**src/rtl/ws2812b_pkg.sv**
```systemverilog
// Shared WS2812B definitions: receiver state encoding, nominal line timing
// and the 24-bit GRB pixel word used by both the transmitter and receiver.
package ws2812b_pkg;

   typedef enum logic [1:0] {
      WAIT_RESET = 2'd0,
      IDLE_LOW   = 2'd1,
      MEAS_HIGH  = 2'd2,
      MEAS_LOW   = 2'd3
   } rxState_t;

   localparam int T0H_NS     = 400;
   localparam int T1H_NS     = 800;
   localparam int T0L_NS     = 850;
   localparam int T1L_NS     = 450;
   localparam int T_RESET_NS = 50000;

   localparam int PIXEL_W = 24;
   localparam int CNT_W   = 16;

   typedef logic [PIXEL_W-1:0] pixel_t;

   // Converts a duration in ns to whole clock cycles (truncating).
   function automatic logic [CNT_W-1:0] nsToCnt(input int ns, input int clkNs);
      return CNT_W'(ns / clkNs);
   endfunction

endpackage

```
**src/rtl/ws2812b_sync.sv**
```systemverilog
// Two-flop synchronizer for the asynchronous serial line plus rise/fall
// detection against the previous synchronized sample.
module ws2812b_sync (
   input  logic clk,
   input  logic reset,
   input  logic din,
   output logic dinS,
   output logic rise,
   output logic fall
);

   logic meta;
   logic syncd;
   logic prev;

   always_ff @(posedge clk) begin
      if (reset) begin
         meta  <= 1'b0;
         syncd <= 1'b0;
         prev  <= 1'b0;
      end else begin
         meta  <= din;
         syncd <= meta;
         prev  <= syncd;
      end
   end

   assign dinS = syncd;
   assign rise = syncd & ~prev;
   assign fall = ~syncd & prev;

endmodule

```
**src/rtl/ws2812b_rx_decoder.sv**
```systemverilog
// WS2812B serial receiver: measures high/low pulse widths, assembles GRB pixels
// and flags frame ends. Optional chain pass-through via WS2812B_RX_PASSTHRU_EN.
module ws2812b_rx_decoder
   import ws2812b_pkg::*;
#(
   parameter int CLK_PERIOD_NS = 10,
   parameter int BIT_THRESH_NS = 600,
   parameter int MIN_HIGH_NS   = 200,
   parameter int MAX_HIGH_NS   = 1200,
   parameter int RESET_NS      = T_RESET_NS
) (
   input  logic        clk,
   input  logic        reset,
   input  logic        DIN,
   output logic        pixel_valid,
   output logic [23:0] pixel_data,
   output logic [15:0] pixel_index,
   output logic        frame_done,
   output logic        pulse_err,
   output logic        DOUT
);

   localparam logic [CNT_W-1:0] CNT_BIT_THRESH = nsToCnt(BIT_THRESH_NS, CLK_PERIOD_NS);
   localparam logic [CNT_W-1:0] CNT_MIN_HIGH   = nsToCnt(MIN_HIGH_NS, CLK_PERIOD_NS);
   localparam logic [CNT_W-1:0] CNT_MAX_HIGH   = nsToCnt(MAX_HIGH_NS, CLK_PERIOD_NS);
   localparam logic [CNT_W-1:0] CNT_RESET      = nsToCnt(RESET_NS, CLK_PERIOD_NS);

   function automatic logic [CNT_W-1:0] satInc(input logic [CNT_W-1:0] v);
      return (v == {CNT_W{1'b1}}) ? v : v + 1'b1;
   endfunction

   logic dinS;
   logic dinRise;
   logic dinFall;

   ws2812b_sync uSync (
      .clk   (clk),
      .reset (reset),
      .din   (DIN),
      .dinS  (dinS),
      .rise  (dinRise),
      .fall  (dinFall)
   );

   rxState_t         state, stateNext;
   logic [CNT_W-1:0] cnt, cntNext, cntInc;
   logic [4:0]       bitCnt, bitCntNext;
   pixel_t           shiftReg, shiftNext;
   logic [15:0]      pixCnt, pixCntNext;
   logic             frameActive, frameActiveNext;
   logic             bitVal;
   logic             pvNext, fdNext, peNext;
   pixel_t           dataNext;
   logic [15:0]      idxNext;

   always_comb begin
      stateNext       = state;
      cntNext         = cnt;
      bitCntNext      = bitCnt;
      shiftNext       = shiftReg;
      pixCntNext      = pixCnt;
      frameActiveNext = frameActive;
      pvNext          = 1'b0;
      fdNext          = 1'b0;
      peNext          = 1'b0;
      dataNext        = pixel_data;
      idxNext         = pixel_index;
      cntInc          = satInc(cnt);
      bitVal          = (cnt >= CNT_BIT_THRESH);

      case (state)
         WAIT_RESET: begin
            if (dinS) begin
               cntNext = '0;
            end else if (cntInc >= CNT_RESET) begin
               stateNext       = IDLE_LOW;
               cntNext         = '0;
               bitCntNext      = '0;
               pixCntNext      = '0;
               shiftNext       = '0;
               frameActiveNext = 1'b0;
            end else begin
               cntNext = cntInc;
            end
         end

         IDLE_LOW: begin
            if (dinRise) begin
               stateNext = MEAS_HIGH;
               cntNext   = CNT_W'(1);
            end
         end

         MEAS_HIGH: begin
            if (dinFall) begin
               if (cnt < CNT_MIN_HIGH) begin
                  peNext     = 1'b1;
                  stateNext  = WAIT_RESET;
                  cntNext    = '0;
                  bitCntNext = '0;
                  shiftNext  = '0;
               end else begin
                  shiftNext       = {shiftReg[PIXEL_W-2:0], bitVal};
                  frameActiveNext = 1'b1;
                  stateNext       = MEAS_LOW;
                  cntNext         = CNT_W'(1);
                  // The 24th bit closes the word; the strobe lands one cycle later.
                  if (bitCnt == 5'd23) begin
                     pvNext     = 1'b1;
                     dataNext   = shiftNext;
                     idxNext    = pixCnt;
                     pixCntNext = pixCnt + 16'd1;
                     bitCntNext = '0;
                  end else begin
                     bitCntNext = bitCnt + 5'd1;
                  end
               end
            end else if (cntInc > CNT_MAX_HIGH) begin
               peNext     = 1'b1;
               stateNext  = WAIT_RESET;
               cntNext    = '0;
               bitCntNext = '0;
               shiftNext  = '0;
            end else begin
               cntNext = cntInc;
            end
         end

         MEAS_LOW: begin
            if (dinRise) begin
               stateNext = MEAS_HIGH;
               cntNext   = CNT_W'(1);
            end else if (cntInc >= CNT_RESET) begin
               fdNext          = frameActive;
               stateNext       = IDLE_LOW;
               cntNext         = '0;
               bitCntNext      = '0;
               pixCntNext      = '0;
               shiftNext       = '0;
               frameActiveNext = 1'b0;
            end else begin
               cntNext = cntInc;
            end
         end

         default: begin
            stateNext = WAIT_RESET;
            cntNext   = '0;
         end
      endcase
   end

   always_ff @(posedge clk) begin
      if (reset) begin
         state       <= WAIT_RESET;
         cnt         <= '0;
         bitCnt      <= '0;
         shiftReg    <= '0;
         pixCnt      <= '0;
         frameActive <= 1'b0;
         pixel_valid <= 1'b0;
         frame_done  <= 1'b0;
         pulse_err   <= 1'b0;
         pixel_data  <= '0;
         pixel_index <= '0;
      end else begin
         state       <= stateNext;
         cnt         <= cntNext;
         bitCnt      <= bitCntNext;
         shiftReg    <= shiftNext;
         pixCnt      <= pixCntNext;
         frameActive <= frameActiveNext;
         pixel_valid <= pvNext;
         frame_done  <= fdNext;
         pulse_err   <= peNext;
         pixel_data  <= dataNext;
         pixel_index <= idxNext;
      end
   end

`ifdef WS2812B_RX_PASSTHRU_EN
   // Once this node has taken its own pixel, the rest of the frame is forwarded.
   logic passEn;

   always_ff @(posedge clk) begin
      if (reset) begin
         passEn <= 1'b0;
      end else if (stateNext == WAIT_RESET || stateNext == IDLE_LOW) begin
         passEn <= 1'b0;
      end else if (pvNext) begin
         passEn <= 1'b1;
      end
   end

   assign DOUT = passEn & dinS & (state != WAIT_RESET);
`else
   assign DOUT = 1'b0;
`endif

endmodule
```
**config.mk**
```make
export PLATFORM = asap7
export DESIGN_NAME = ws2812b_rx_decoder
export DESIGN_NICKNAME = d
export VERILOG_FILES = /design/src/rtl/ws2812b_pkg.sv /design/src/rtl/ws2812b_sync.sv /design/src/rtl/ws2812b_rx_decoder.sv
export SDC_FILE = /design/constraint.sdc
export NUM_CORES = 1
export LEC_CHECK = 0
export ABC_CLOCK_PERIOD_IN_PS = 680
export BUFFER_PORTS_ARGS = -buffer_cell BUFx2_ASAP7_75t_R
export CORE_ASPECT_RATIO = 1.1
export CORE_UTILIZATION = 64
export CORNER = TC
export DETAILED_ROUTE_END_ITERATION = 7
export PLACE_DENSITY = 0.86
export SYNTH_ARGS = -nofsm -noshare
export SYNTH_HDL_FRONTEND = slang
export SYNTH_SLANG_ARGS = --single-unit
export TNS_END_PERCENT = 30
```
**constraint.sdc**
```tcl
# times in ps, capacitances in fF
create_clock -name clk -period 680 [get_ports clk]
set_input_delay 102 -clock clk [delete_from_list [all_inputs] [get_ports clk]]
set_output_delay 102 -clock clk [all_outputs]
set_load 2 [all_outputs]
```
-- Word level (Yosys, flattened, before mapping)
Cells that the tools add are included.
- add/sub/neg operators: 3
- $lt $le $gt $ge: 4
- equality and inequality tests: 12
- multiplexer cells: 49
- bitwise operators: 9
- reduce and logical (&&, ||, !) cells: 10
- operators by type and width (kind ; count):
    16-bit two-way mux ; 13
    24-bit two-way mux ; 6
    24-bit case mux with 3 select lines ; 1
    16-bit case mux with 4 select lines ; 1
    16-bit case mux with 3 select lines ; 1
    5-bit two-way mux ; 7
    16-bit by 1-bit adder with 16-bit output (second input constant) ; 2
    16-bit equality test (second input constant) ; 1
    16-bit by 13-bit >= comparator with 1-bit output (second input constant) ; 1
    16-bit by 6-bit >= comparator with 1-bit output (second input constant) ; 1
    16-bit by 7-bit > comparator with 1-bit output (second input constant) ; 1
    16-bit by 5-bit less-than comparator with 1-bit output (second input constant) ; 1
    5-bit case mux with 3 select lines ; 1
    2-bit two-way mux ; 7
    2-bit != test (second input constant) ; 6
    1-bit two-way mux ; 10
    2-bit case mux with 4 select lines ; 1
    4-bit AND reduction ; 2
    4-bit OR reduction ; 2
    1-bit inverter ; 7
    6-bit AND reduction ; 1
    5-bit by 1-bit adder with 5-bit output (second input constant) ; 1
    5-bit equality test (second input constant) ; 1
    5-bit AND reduction ; 1
    9 further kinds ; 11
- register bits after elaboration: 110
- bits of input ports: 3
- output and inout port bits: 44
- logic and storage cells: 101

-- Logic depth before layout (Yosys ltp)
Gate-level depths: netlist of the first run.
- depth in word-level cells: 6
- mapped depth: 12
- depth with buffers taken out: 7

-- Cells and area by module
A second synthesis of the first run with hierarchy kept.
- cells, all modules: 568
- area total of the unflattened synthesis: 73.294 µm²
- modules (own cells, without submodules) (module ; instances ; cells each ; area an instance (µm²) ; sequential area each (µm²)):
    ws2812b_rx_decoder ; 1 ; 558 ; 71.792 ; 30.035
    ws2812b_sync ; 1 ; 10 ; 1.502 ; 0.875

-- Worst setup path after synthesis of the first run
Ideal clock, no wire load.
- path type: register -> register
- start: register cnt[3]
- end: register cnt[5]
- setup time: 5.7 ps
- arrival time: 366.7 ps
- required time: 674.3 ps
- slack: 307.6 ps
- stages on the path, launching flop included: 11
- buffers on the path: 3
- period minus slack after synthesis: 372.4 ps
- cells stage by stage: DFFHQNx1 -> BUFx6f -> OR4x2 -> BUFx6f -> OA31x2 -> OA221x2 -> OA211x2 -> BUFx6f -> AO32x1 -> OA211x2 -> AO21x2
- cells in the longest elaborated chain, start to end: 6
- elaborated cells between the ends (all ways): 11
- classes of those cells: 1 x add/sub; 2 x order compare; 1 x eq/ne; 7 x mux
- ends and longest elaborated chain (element ; line ; RTL):
    start: declaration ; ws2812b_rx_decoder.sv:46 ; logic [CNT_W-1:0] cnt, cntNext, cntInc;
    start signal: assignment ; ws2812b_rx_decoder.sv:168 ; cnt <= cntNext;
    16-bit by 1-bit adder with 16-bit output or 16-bit equality test (tied branches) ; ws2812b_rx_decoder.sv:29 ; return (v == {CNT_W{1'b1}}) ? v : v + 1'b1;
    16-bit two-way mux * ; ws2812b_rx_decoder.sv:29 ;
    16-bit by 13-bit >= comparator with 1-bit output or 16-bit by 7-bit > comparator with 1-bit output (tied branches) ; ws2812b_rx_decoder.sv:75, ws2812b_rx_decoder.sv:133, ws2812b_rx_decoder.sv:118 ;
    16-bit two-way mux (on tied branches) ; ws2812b_rx_decoder.sv:75, ws2812b_rx_decoder.sv:133, ws2812b_rx_decoder.sv:118 ;
    16-bit two-way mux (on tied branches) ; ws2812b_rx_decoder.sv:130, ws2812b_rx_decoder.sv:73, ws2812b_rx_decoder.sv:95 ;
    16-bit case mux with 4 select lines * ; ws2812b_rx_decoder.sv:71 ; case (state)
Mark *: on every way between the ends. The rest lies on a longest branch, timed or not.
A chain may end at the register's enable or synchronous reset.

-- Worst setup path in the final report of the first run
- start: register state[1]
- end: register pixCnt[2]
- cells in the longest elaborated chain, start to end: 3
- elaborated cells between the ends (all ways): 11
- classes of those cells: 7 x eq/ne; 1 x mux; 3 x reduce/logical
- ends and longest elaborated chain (element ; line ; RTL):
    start: declaration ; ws2812b_rx_decoder.sv:45 ; rxState_t state, stateNext;
    start signal: assignment ; ws2812b_rx_decoder.sv:167 ; state <= stateNext;
    2-bit equality test or 2-bit zero test (tied branches) ; ws2812b_rx_decoder.sv:71 ;
    2-bit != test (no source line) or 3-bit nonzero test (tied branches) ; -- ;
    6-bit AND reduction (no source line) ; -- ;
    end signal: assignment ; ws2812b_rx_decoder.sv:171 ; pixCnt <= pixCntNext;
    end: declaration ; ws2812b_rx_decoder.sv:49 ; logic [15:0] pixCnt, pixCntNext;
Several ways; a longest one is shown, not always the timed one.

==> impl_metrics.tcl, run 1 <==
set metrics [dict create \
    status "finished clean" \
    row_count 41 \
    areaGrowthSynthToFinish_pct 5.078 \
    yosysTopAreaCell "DFFHQNx1" \
    drc 0 \
    start_util 0.6541 \
    setup_viol 0 \
    p_int_uw 228.1 \
    dpl.hpwl_um 817.1 \
    clk_latency_ps 67 \
    root_buffer "BUFx4" \
    relSlewSlack 0.5056 \
    via_per_inst 7.164 \
    antennaDiodeCount 0 \
    synthCells 558 \
    yosysSeqAreaShare 0.4205 \
    totalPowerFinal_uw 296.5 \
    synth_area_leaders "DFFHQNx1 42%, OA211x2 8.6%, NAND2x1 5.5%" \
    cp_data_required_time_ps 735 \
    crit_type "reg2reg" \
    switching_share 0.2304 \
    tns_ps 0 \
    r2r_end "pixCnt[2]$_SDFFE_PP0P_" \
    tritoncts "built" \
    cts_setup_buffers 0 \
    clk_path_buf_depth 2 \
    rsz0062_at_grt "no" \
    nets 579 \
    arrival_ps 514 \
    port_buffers 45 \
    clock_sinks 106 \
    dpl_cell_area_um2 75.57 \
    drive_gt1_frac 0.3373 \
    post_synth.cell_area_avg_um2 0.1317 \
    wl_um 1134 \
    synth_area_um2 73.51 \
    die_height_um 13.24 \
    ant_nets 0 \
    firstDrtPassIters 4 \
    synth_ff_type "DFFHQNx1" \
    p_switching_uw 68.33 \
    start_kind "flip-flop" \
    fmax_mhz 2179 \
    grt_pass1_vias 4466 \
    grt_pass1_wl_um 1922 \
    htree_levels 3 \
    synth.top_cells.by_count "106 x DFFHQNx1, 73 x INVx1, 54 x OA211x2" \
    worst_slew_pin_slew_ps 158.2 \
    pwr-share-comb 0.041 \
    seqPwrFrac 0.629 \
    hold_viol 0 \
    die_area_um2 161.8 \
    ctsResizeCount 0 \
    power.density_nw_per_um2 3838 \
    overflow 0 \
    cp-end-kind "flip-flop" \
    yosysMostFrequentCell "DFFHQNx1" \
    async_flop_share 0 \
    ir_drop_v 0.002891 \
    drt-initial-drc-count 224 \
    r2r_cells 8 \
    synth.top_cell.area_share 0.4205 \
    report.final.slew_viol_count 0 \
    p_clk_frac 0.329 \
    crit_end "pixCnt[2]$_SDFFE_PP0P_" \
    num_io_pins 47 \
    r2r_slack_ps 221 \
    core_area_um2 112.4 \
    final_area_um2 77.24 \
    wire_per_inst_um 1.710 \
    worst-path-max-fanout 55 \
    yosys_warnings 1 \
    r2r-start "state[1]$_SDFFE_PP0P_" \
    syn-num-nets 561 \
    leakage_nw 76.02 \
    fin_crit_ps 459.0 \
    worst_clock_skew_ps 6.030 \
    grt_usage 0.08695 \
    hold_buffers 0 \
    place_congestion 0.5404 \
    worstSetupStartpoint "state[1]$_SDFFE_PP0P_" \
    clk_pin_slew_ps 29 \
    grt_max_degree 56 \
    vias 4750 \
    max_cap_violations 0 \
    synth.distinct_cells 37 \
    hold_slack_ps 48.92 \
    chipWidth_um 12.22 \
    hold_path_class "reg2reg" \
    timing.final.crit_share 0.6750 \
    ys_seq_elements 106 \
    fillerInstances 595 \
    cts_made_buffers 9 \
]
==> critical path, cell delays in order (launching register included) <==
cell      delay [ps]
DFFHQNx1          82
INVx1             47
NAND2x1           30
OR4x1             42
BUFx3             51
NOR2x1            26
BUFx3             71
AND5x1            57
OR3x1             18
==> flip-flops by register name, indices dropped and copies added (netlist names), 2 cells and up <==
signal       count
pixel_data      24
shiftReg        23
pixCnt          16
pixel_index     16
cnt             13
bitCnt           5
state            2
==> stage by stage <==
step | util | cells | worst slack (ps)
2_1_floorplan | - | 558 | 307.6
3_3_place_gp | 0.6724 | 647 | 245.0
3_5_place_dp | 0.6724 | 647 | 235.1
4_1_cts | 0.6873 | 663 | 232.9
5_1_grt | 0.6873 | 663 | 207.0
6_report | 0.6873 | 663 | 221.0
==> how the worst min path moves through the flow <==
stage	slack, ps	end	startpoint	depth (start not counted)
6_report	49	uSync.dinS$_SDFF_PP0_	uSync.meta$_SDFF_PP0_	1
5_1_grt	45	uSync.meta$_SDFF_PP0_	DIN	2
4_1_cts	48	uSync.meta$_SDFF_PP0_	DIN	2
3_5_place_dp	50	uSync.dinS$_SDFF_PP0_	uSync.meta$_SDFF_PP0_	1
3_3_place_gp	49	uSync.dinS$_SDFF_PP0_	uSync.meta$_SDFF_PP0_	1
2_1_floorplan	49	uSync.dinS$_SDFF_PP0_	uSync.meta$_SDFF_PP0_	1
==> power groups by stage <==
stage	combinational (mW)	clock [mW]	sequential, mW
floorplan	0.0127	0	0.194
global placement	0.0121	0	0.195
detailed placement	0.0122	0	0.195
CTS	0.0123	0.0989	0.187
global route	0.0129	0.104	0.187
finish	0.0122	0.0976	0.187
==> cells by family after synthesis <==
group,Yosys count,synth area share
other,1,0.0005950
AND/OR/NAND/NOR,181,0.2225
flip-flops,106,0.4205
buffers and inverters,116,0.09877
XOR/XNOR,3,0.006545
AO/OA/AOI/OAI,151,0.2511
==> per-layer routing <==
layer | vias up | routed length [µm] | global-route usage
M5 | 0 | 32 | 0.02363
M3 | 208 | 612 | 0.1918
M6 | 0 | 0 | 0
M7 | - | 0 | 0
M4 | 44 | 77 | 0.02145
M1 | 1942 | - | -
M2 | 2556 | 412 | 0.1839
==> layout by cell type, fill, tap and decap left out, drive strengths merged, types with 20 or more instances in the layout <==
| cell | synthesis | layout |
|---|---|---|
| INV | 73 | 76 |
| NAND2 | 46 | 46 |
| BUF | 43 | 63 |
| OR3 | 30 | 30 |
| NOR2 | 20 | 20 |
| DFFHQN | 106 | 106 |
| AND2 | 40 | 40 |
| OAI22 | 25 | 25 |
| OA211 | 54 | 54 |
| AO21 | 24 | 24 |
==> layout make-up <==
cell class / count / area (µm²) / area share
clock buffer: 13 / 1.429 / 0.01850
clock inverter: 3 / 0.2479 / 0.003209
inverter: 73 / 3.208 / 0.04153
multi-input combinational: 335 / 35.30 / 0.4570
sequential: 106 / 30.91 / 0.4002
tap: 82 / 2.391 / 0.03096
tie: 1 / 0.04374 / 0.0005663
timing repair buffer: 50 / 3.718 / 0.04813
(Power assumes the default switching activity.)
==> run 2: changes to the inputs <==
--- a/config.mk
+++ b/config.mk
@@ -5,13 +5,13 @@
 export SDC_FILE = /design/constraint.sdc
 export NUM_CORES = 1
 export LEC_CHECK = 0
-export ABC_CLOCK_PERIOD_IN_PS = 680
+export ABC_CLOCK_PERIOD_IN_PS = 420
 export BUFFER_PORTS_ARGS = -buffer_cell BUFx2_ASAP7_75t_R
 export CORE_ASPECT_RATIO = 1.1
-export CORE_UTILIZATION = 64
+export CORE_UTILIZATION = 54
 export CORNER = TC
 export DETAILED_ROUTE_END_ITERATION = 7
-export PLACE_DENSITY = 0.86
+export PLACE_DENSITY = 0.78
 export SYNTH_ARGS = -nofsm -noshare
 export SYNTH_HDL_FRONTEND = slang
 export SYNTH_SLANG_ARGS = --single-unit
==> constraint.sdc (replaced) <==
# times in ps, capacitances in fF
create_clock -name clk -period 420 [get_ports clk]
set_input_delay 63 -clock clk [delete_from_list [all_inputs] [get_ports clk]]
set_output_delay 63 -clock clk [all_outputs]
set_load 2 [all_outputs]
==> run 2 against run 1 <==
  * Sequential power grew 60%
  * Non-clock buffer count grew 13
  * Wire length grew 2.6%
  * Cell count grew 3.2%
  * Flip-flop and latch count is the same
  * Critical endpoint is now shiftReg[17]$_SDFFE_PP0P_
  * Largest power group unchanged
==> impl_metrics.tcl, run 2 (synthesis gave the netlist of run 1 again) <==
set metrics [dict create \
    clock_sinks 106 \
    start_util 0.5466 \
    r2r_cells 8 \
    crit_type "reg2reg" \
    totalPowerFinal_uw 559.7 \
    regMostFlops "pixel_data" \
    chipWidth_um 13.12 \
    tns_ps 0 \
    clk_pin_slew_ps 30 \
    worst-path-max-fanout 15 \
    row_count 45 \
    dpl.hpwl_um 824.1 \
    r2r-start "cnt[3]$_SDFFE_PP0P_" \
    hold_path_depth 2 \
    root_buffer "BUFx4" \
    cp_data_required_time_ps 485 \
    setup_viol 0 \
    wire_per_inst_um 1.702 \
    fmax_mhz 2547 \
    crit_buf_inv 1 \
    via_per_inst 7.099 \
    reg_top3 "pixel_data x24, shiftReg x23" \
    place_congestion 0.5297 \
    grt_pass1_wl_um 1960 \
    worst_clock_skew_ps 4.645 \
    nets 592 \
    htree_levels 3 \
    overflow 0 \
    relSlewSlack 0.5650 \
    r2r_slack_ps 27 \
    vias 4856 \
    worstHoldStart "DIN" \
    cp_top_family "simple AND/OR/NAND/NOR gates" \
    cpPeakStageDelay_ps 70 \
    rsz0062_at_grt "no" \
    path_cells "OR4x2 > OR3x1 > OA21x2 > OA211x2 > AOI21x1 > BUFx3 > OAI22x1 > AND2x2" \
    drt-initial-drc-count 176 \
    largest_reg_flops 24 \
    leakage_nw 80.90 \
    grt_pass1_vias 4531 \
    fillerInstances 671 \
    cts_made_buffers 9 \
    areaGrowthSynthToFinish_pct 8.727 \
    place_ws_ps 35.21 \
    start_kind "flip-flop" \
    grt_max_degree 50 \
    ant_nets 0 \
    num_io_pins 47 \
    core_area_um2 134.5 \
    r2r_end "shiftReg[17]$_SDFFE_PP0P_" \
    max_cap_violations 0 \
    final_common_cell "DFFHQNx1" \
    firstDrtPassIters 4 \
    timing.final.crit_share 0.9347 \
    ir_drop_v 0.005207 \
    power.density_nw_per_um2 7002 \
    worst_slew_pin_slew_ps 139.2 \
    report.final.slew_viol_count 0 \
    hold_viol 0 \
    drive_gt1_frac 0.3519 \
    hold_buffers 0 \
    hold_end "uSync.meta$_SDFF_PP0_" \
    ctsResizeCount 0 \
    clk_path_buf_depth 2 \
    grt_usage 0.07862 \
    fin_crit_ps 392.6 \
    cp-end-kind "flip-flop" \
    clk_latency_ps 67 \
    antennaDiodeCount 0 \
    hold_path_class "in2reg" \
    slowest_stage "OR4x2" \
    tritoncts "built" \
    layout_common_cells "106 x DFFHQNx1, 72 x INVx1, 54 x OA211x2" \
    die_area_um2 186.8 \
    die_height_um 14.24 \
    status "finished clean" \
    drc 0 \
    cts_setup_buffers 0 \
    post-route-util 0.5943 \
    wl_um 1164 \
    port_buffers 45 \
    setup_ws_ps 27.43 \
    arrival_ps 457 \
]
run 2: worst max path at each step:
stage,from,end,cells after the start
floorplan,cnt[3]$_SDFFE_PP0P_,cnt[5]$_SDFFE_PP0P_,10
global placement,cnt[3]$_SDFFE_PP0P_,bitCnt[2]$_SDFFE_PP0P_,8
detailed placement,cnt[3]$_SDFFE_PP0P_,bitCnt[2]$_SDFFE_PP0P_,8
CTS,cnt[3]$_SDFFE_PP0P_,shiftReg[17]$_SDFFE_PP0P_,8
global route,cnt[2]$_SDFFE_PP0P_,shiftReg[11]$_SDFFE_PP0P_,8
finish,cnt[3]$_SDFFE_PP0P_,shiftReg[17]$_SDFFE_PP0P_,8
run 2: report_power, final:
group / internal, mW / switching (mW)
Combinational: 0.00894 / 0.0146
Sequential: 0.299 / 0.00172
Clock: 0.135 / 0.100
Total: 0.443 / 0.117
run 2: cell type report:
class	count	area, µm²	area share
clock buffer	15	2.756	0.03448
clock inverter	1	0.1166	0.001459
inverter	73	3.208	0.04013
multi-input combinational	335	35.30	0.4416
sequential	106	30.91	0.3867
tap	90	2.624	0.03283
tie	1	0.04374	0.0005472
timing repair buffer	63	4.972	0.06220
run 2: per-layer routing:
layer | wire length (µm) | track usage | share of wire
M2 | 444 | 0.1690 | 0.38
M3 | 596 | 0.1649 | 0.51
M4 | 86 | 0.01932 | 0.074
M5 | 37 | 0.02770 | 0.032
M6 | 0 | 0 | 0
M7 | 0 | 0 | 0
run 2: stage by stage:
step / std cells / instance area [µm²] / hold WS [ps]
2_1_floorplan: 558 / 73.51 / 48.86
3_3_place_gp: 668 / 77.06 / 49.40
3_5_place_dp: 668 / 77.06 / 49.21
4_1_cts: 684 / 79.93 / 7.502
5_1_grt: 684 / 79.93 / 4.586
6_report: 684 / 79.93 / 9.433
==> run 3: changes to the inputs <==
--- a/config.mk
+++ b/config.mk
@@ -14,5 +14,7 @@
 export PLACE_DENSITY = 0.78
 export SYNTH_ARGS = -nofsm -noshare
 export SYNTH_HDL_FRONTEND = slang
+export SYNTH_HIERARCHICAL = 1
+export SYNTH_MINIMUM_KEEP_SIZE = 0
 export SYNTH_SLANG_ARGS = --single-unit
 export TNS_END_PERCENT = 30
==> run 3 against run 2 <==
  * Synthesized area down 0.30%
  * Non-clock buffer count unchanged
  * Critical endpoint is now pixel_data[23]$_SDFFE_PP0P_
  * Largest cell class unchanged
  * First-iteration DRC count down 41%
  * Maximum frequency up 0.78%
  * Flip-flop and latch count unchanged
  * Register-to-register slack better by 3 ps
  * Via count up 1.1%
==> impl_metrics.tcl, run 3 <==
set metrics [dict create \
    yosysSeqAreaShare 0.4217 \
    worst_slew_pin_slew_ps 187.8 \
    synth_area_um2 73.29 \
    num_io_pins 47 \
    synth_ff_type "DFFHQNx1" \
    yosysMostFrequentCell "DFFHQNx1" \
    hold_viol 0 \
    areaGrowthSynthToFinish_pct 9.807 \
    place_congestion 0.5649 \
    grt_pass1_wl_um 2033 \
    r2r-start "cnt[12]$_SDFFE_PP0P_" \
    crit_type "reg2reg" \
    start_kind "flip-flop" \
    clk_latency_ps 67 \
    vias 4911 \
    drc 0 \
    wl_m4_um 103 \
    row_count 44 \
    synth.top_cells.by_count "106 x DFFHQNx1, 78 x INVx1, 58 x NAND2x1" \
    arrival_ps 443 \
    ant_nets 0 \
    syn-num-nets 571 \
    fin_cells 692 \
    core_area_um2 131.5 \
    cts_setup_buffers 0 \
    clk_pin_slew_ps 31 \
    hold_buffers 0 \
    firstDrtPassIters 4 \
    synth_area_leaders "DFFHQNx1 42%, OA211x2 8.3%, NAND2x1 6.9%" \
    port_buffers 45 \
    ys_seq_elements 106 \
    antennaDiodeCount 0 \
    worstSetupStartpoint "cnt[12]$_SDFFE_PP0P_" \
    wl_m2_um 475 \
    cp_data_required_time_ps 473 \
    drive_gt1_frac 0.3079 \
    grt_max_degree 71 \
    tns_ps 0 \
    worstHoldStart "DIN" \
    place_inst 676 \
    largest_reg_flops 24 \
    final_area_um2 80.48 \
    via_per_inst 7.097 \
    yosys_warnings 33 \
    fmax_mhz 2567 \
    rsz0062_at_grt "no" \
    grt_pass1_vias 4627 \
    timing.final.crit_share 0.9275 \
    clk_path_buf_depth 2 \
    async_flop_share 0 \
    ctsResizeCount 0 \
    tritoncts "built" \
    wire_per_inst_um 1.731 \
    cts_made_buffers 9 \
    yosysTopAreaCell "DFFHQNx1" \
    nets 602 \
    max_cap_violations 0 \
    cp-end-kind "flip-flop" \
    route.m3.wl_um 586 \
    dpl.hpwl_um 855.8 \
    dpl_cell_area_um2 77.49 \
    synth.top_cell.area_share 0.4217 \
    regMostFlops "pixel_data" \
    hold_path_class "in2reg" \
    totalPowerFinal_uw 542.6 \
    worst_clock_skew_ps 5.108 \
    die_area_um2 186.4 \
    post-route-util 0.6120 \
    relSlewSlack 0.4132 \
    reg_top3 "pixel_data x24, shiftReg x23" \
    setup_viol 0 \
    post_synth.cell_area_avg_um2 0.1290 \
    final_common_cell "DFFHQNx1" \
    grt_usage 0.08251 \
    wl_um 1198 \
    status "finished clean" \
    power.density_nw_per_um2 6742 \
    report.final.slew_viol_count 0 \
    clock_sinks 106 \
    fin_crit_ps 389.5 \
    layout_common_cells "106 x DFFHQNx1, 78 x INVx1, 58 x NAND2x1" \
    ir_drop_v 0.005624 \
    synthCells 568 \
    leakage_nw 81.65 \
    htree_levels 3 \
    overflow 0 \
    synth.distinct_cells 44 \
    worst-path-max-fanout 70 \
    start_util 0.5573 \
    die_height_um 14.22 \
    chipWidth_um 13.11 \
    root_buffer "BUFx4" \
    drt-initial-drc-count 103 \
]
-- run 3: metal layers --
layer / vias up / GRT usage / part of all wire
M7: - / 0 / 0
M3: 235 / 0.1642 / 0.49
M4: 34 / 0.02078 / 0.086
M1: 2012 / - / -
M5: 0 / 0.02547 / 0.027
M6: 0 / 0 / 0
M2: 2630 / 0.1910 / 0.40
-- run 3: layout make-up --
cell class | count | area [µm²]
Fill cell | 663 | 51.03
Multi-Input combinational cell | 339 | 35.27
Sequential cell | 106 | 30.91
Timing Repair Buffer | 63 | 5.205
Inverter | 79 | 3.499
Clock buffer | 15 | 2.668
Tap cell | 88 | 2.566
Clock inverter | 1 | 0.3208
Tie cell | 1 | 0.04374
-- run 3: logic make-up after synthesis --
group / share of synthesized area
flops: 0.4217
buf+inv: 0.09648
simple gates: 0.2373
xor+xnor: 0.004376
compound gates: 0.2395
other cells: 0.0005968
-- run 3: critical path, stage by stage, from the launching register on --
cell	delay, ps
DFFHQNx1	76
AND4x1	40
AND4x1	43
NOR3x1	34
AND4x2	50
BUFx24	43
NAND2x1	27
OA211x2	31
-- run 3: power by group --
group          internal (mW)  switching (mW)
Combinational        0.00459          0.0103
Sequential             0.297        0.000598
Clock                  0.130          0.0999
Total                  0.432           0.111
-- run 3: through the flow --
stage	hold slack (ps)	setup WS (ps)
CTS	10.36	33.07
floorplan	47.69	31.12
finish	11.40	30.45
detailed placement	49.98	33.48
global route	6.567	21.93
global placement	49.20	36.74
-- run 3: worst paths after layout --
kind,to,slack (ps),depth (start not counted)
hold / removal,uSync/meta$_SDFF_PP0_,11,2
setup reg to reg,pixel_data[23]$_SDFFE_PP0P_,30,7
setup / recovery,pixel_data[23]$_SDFFE_PP0P_,30,7
hold reg to reg,uSync/dinS$_SDFF_PP0_,49,1
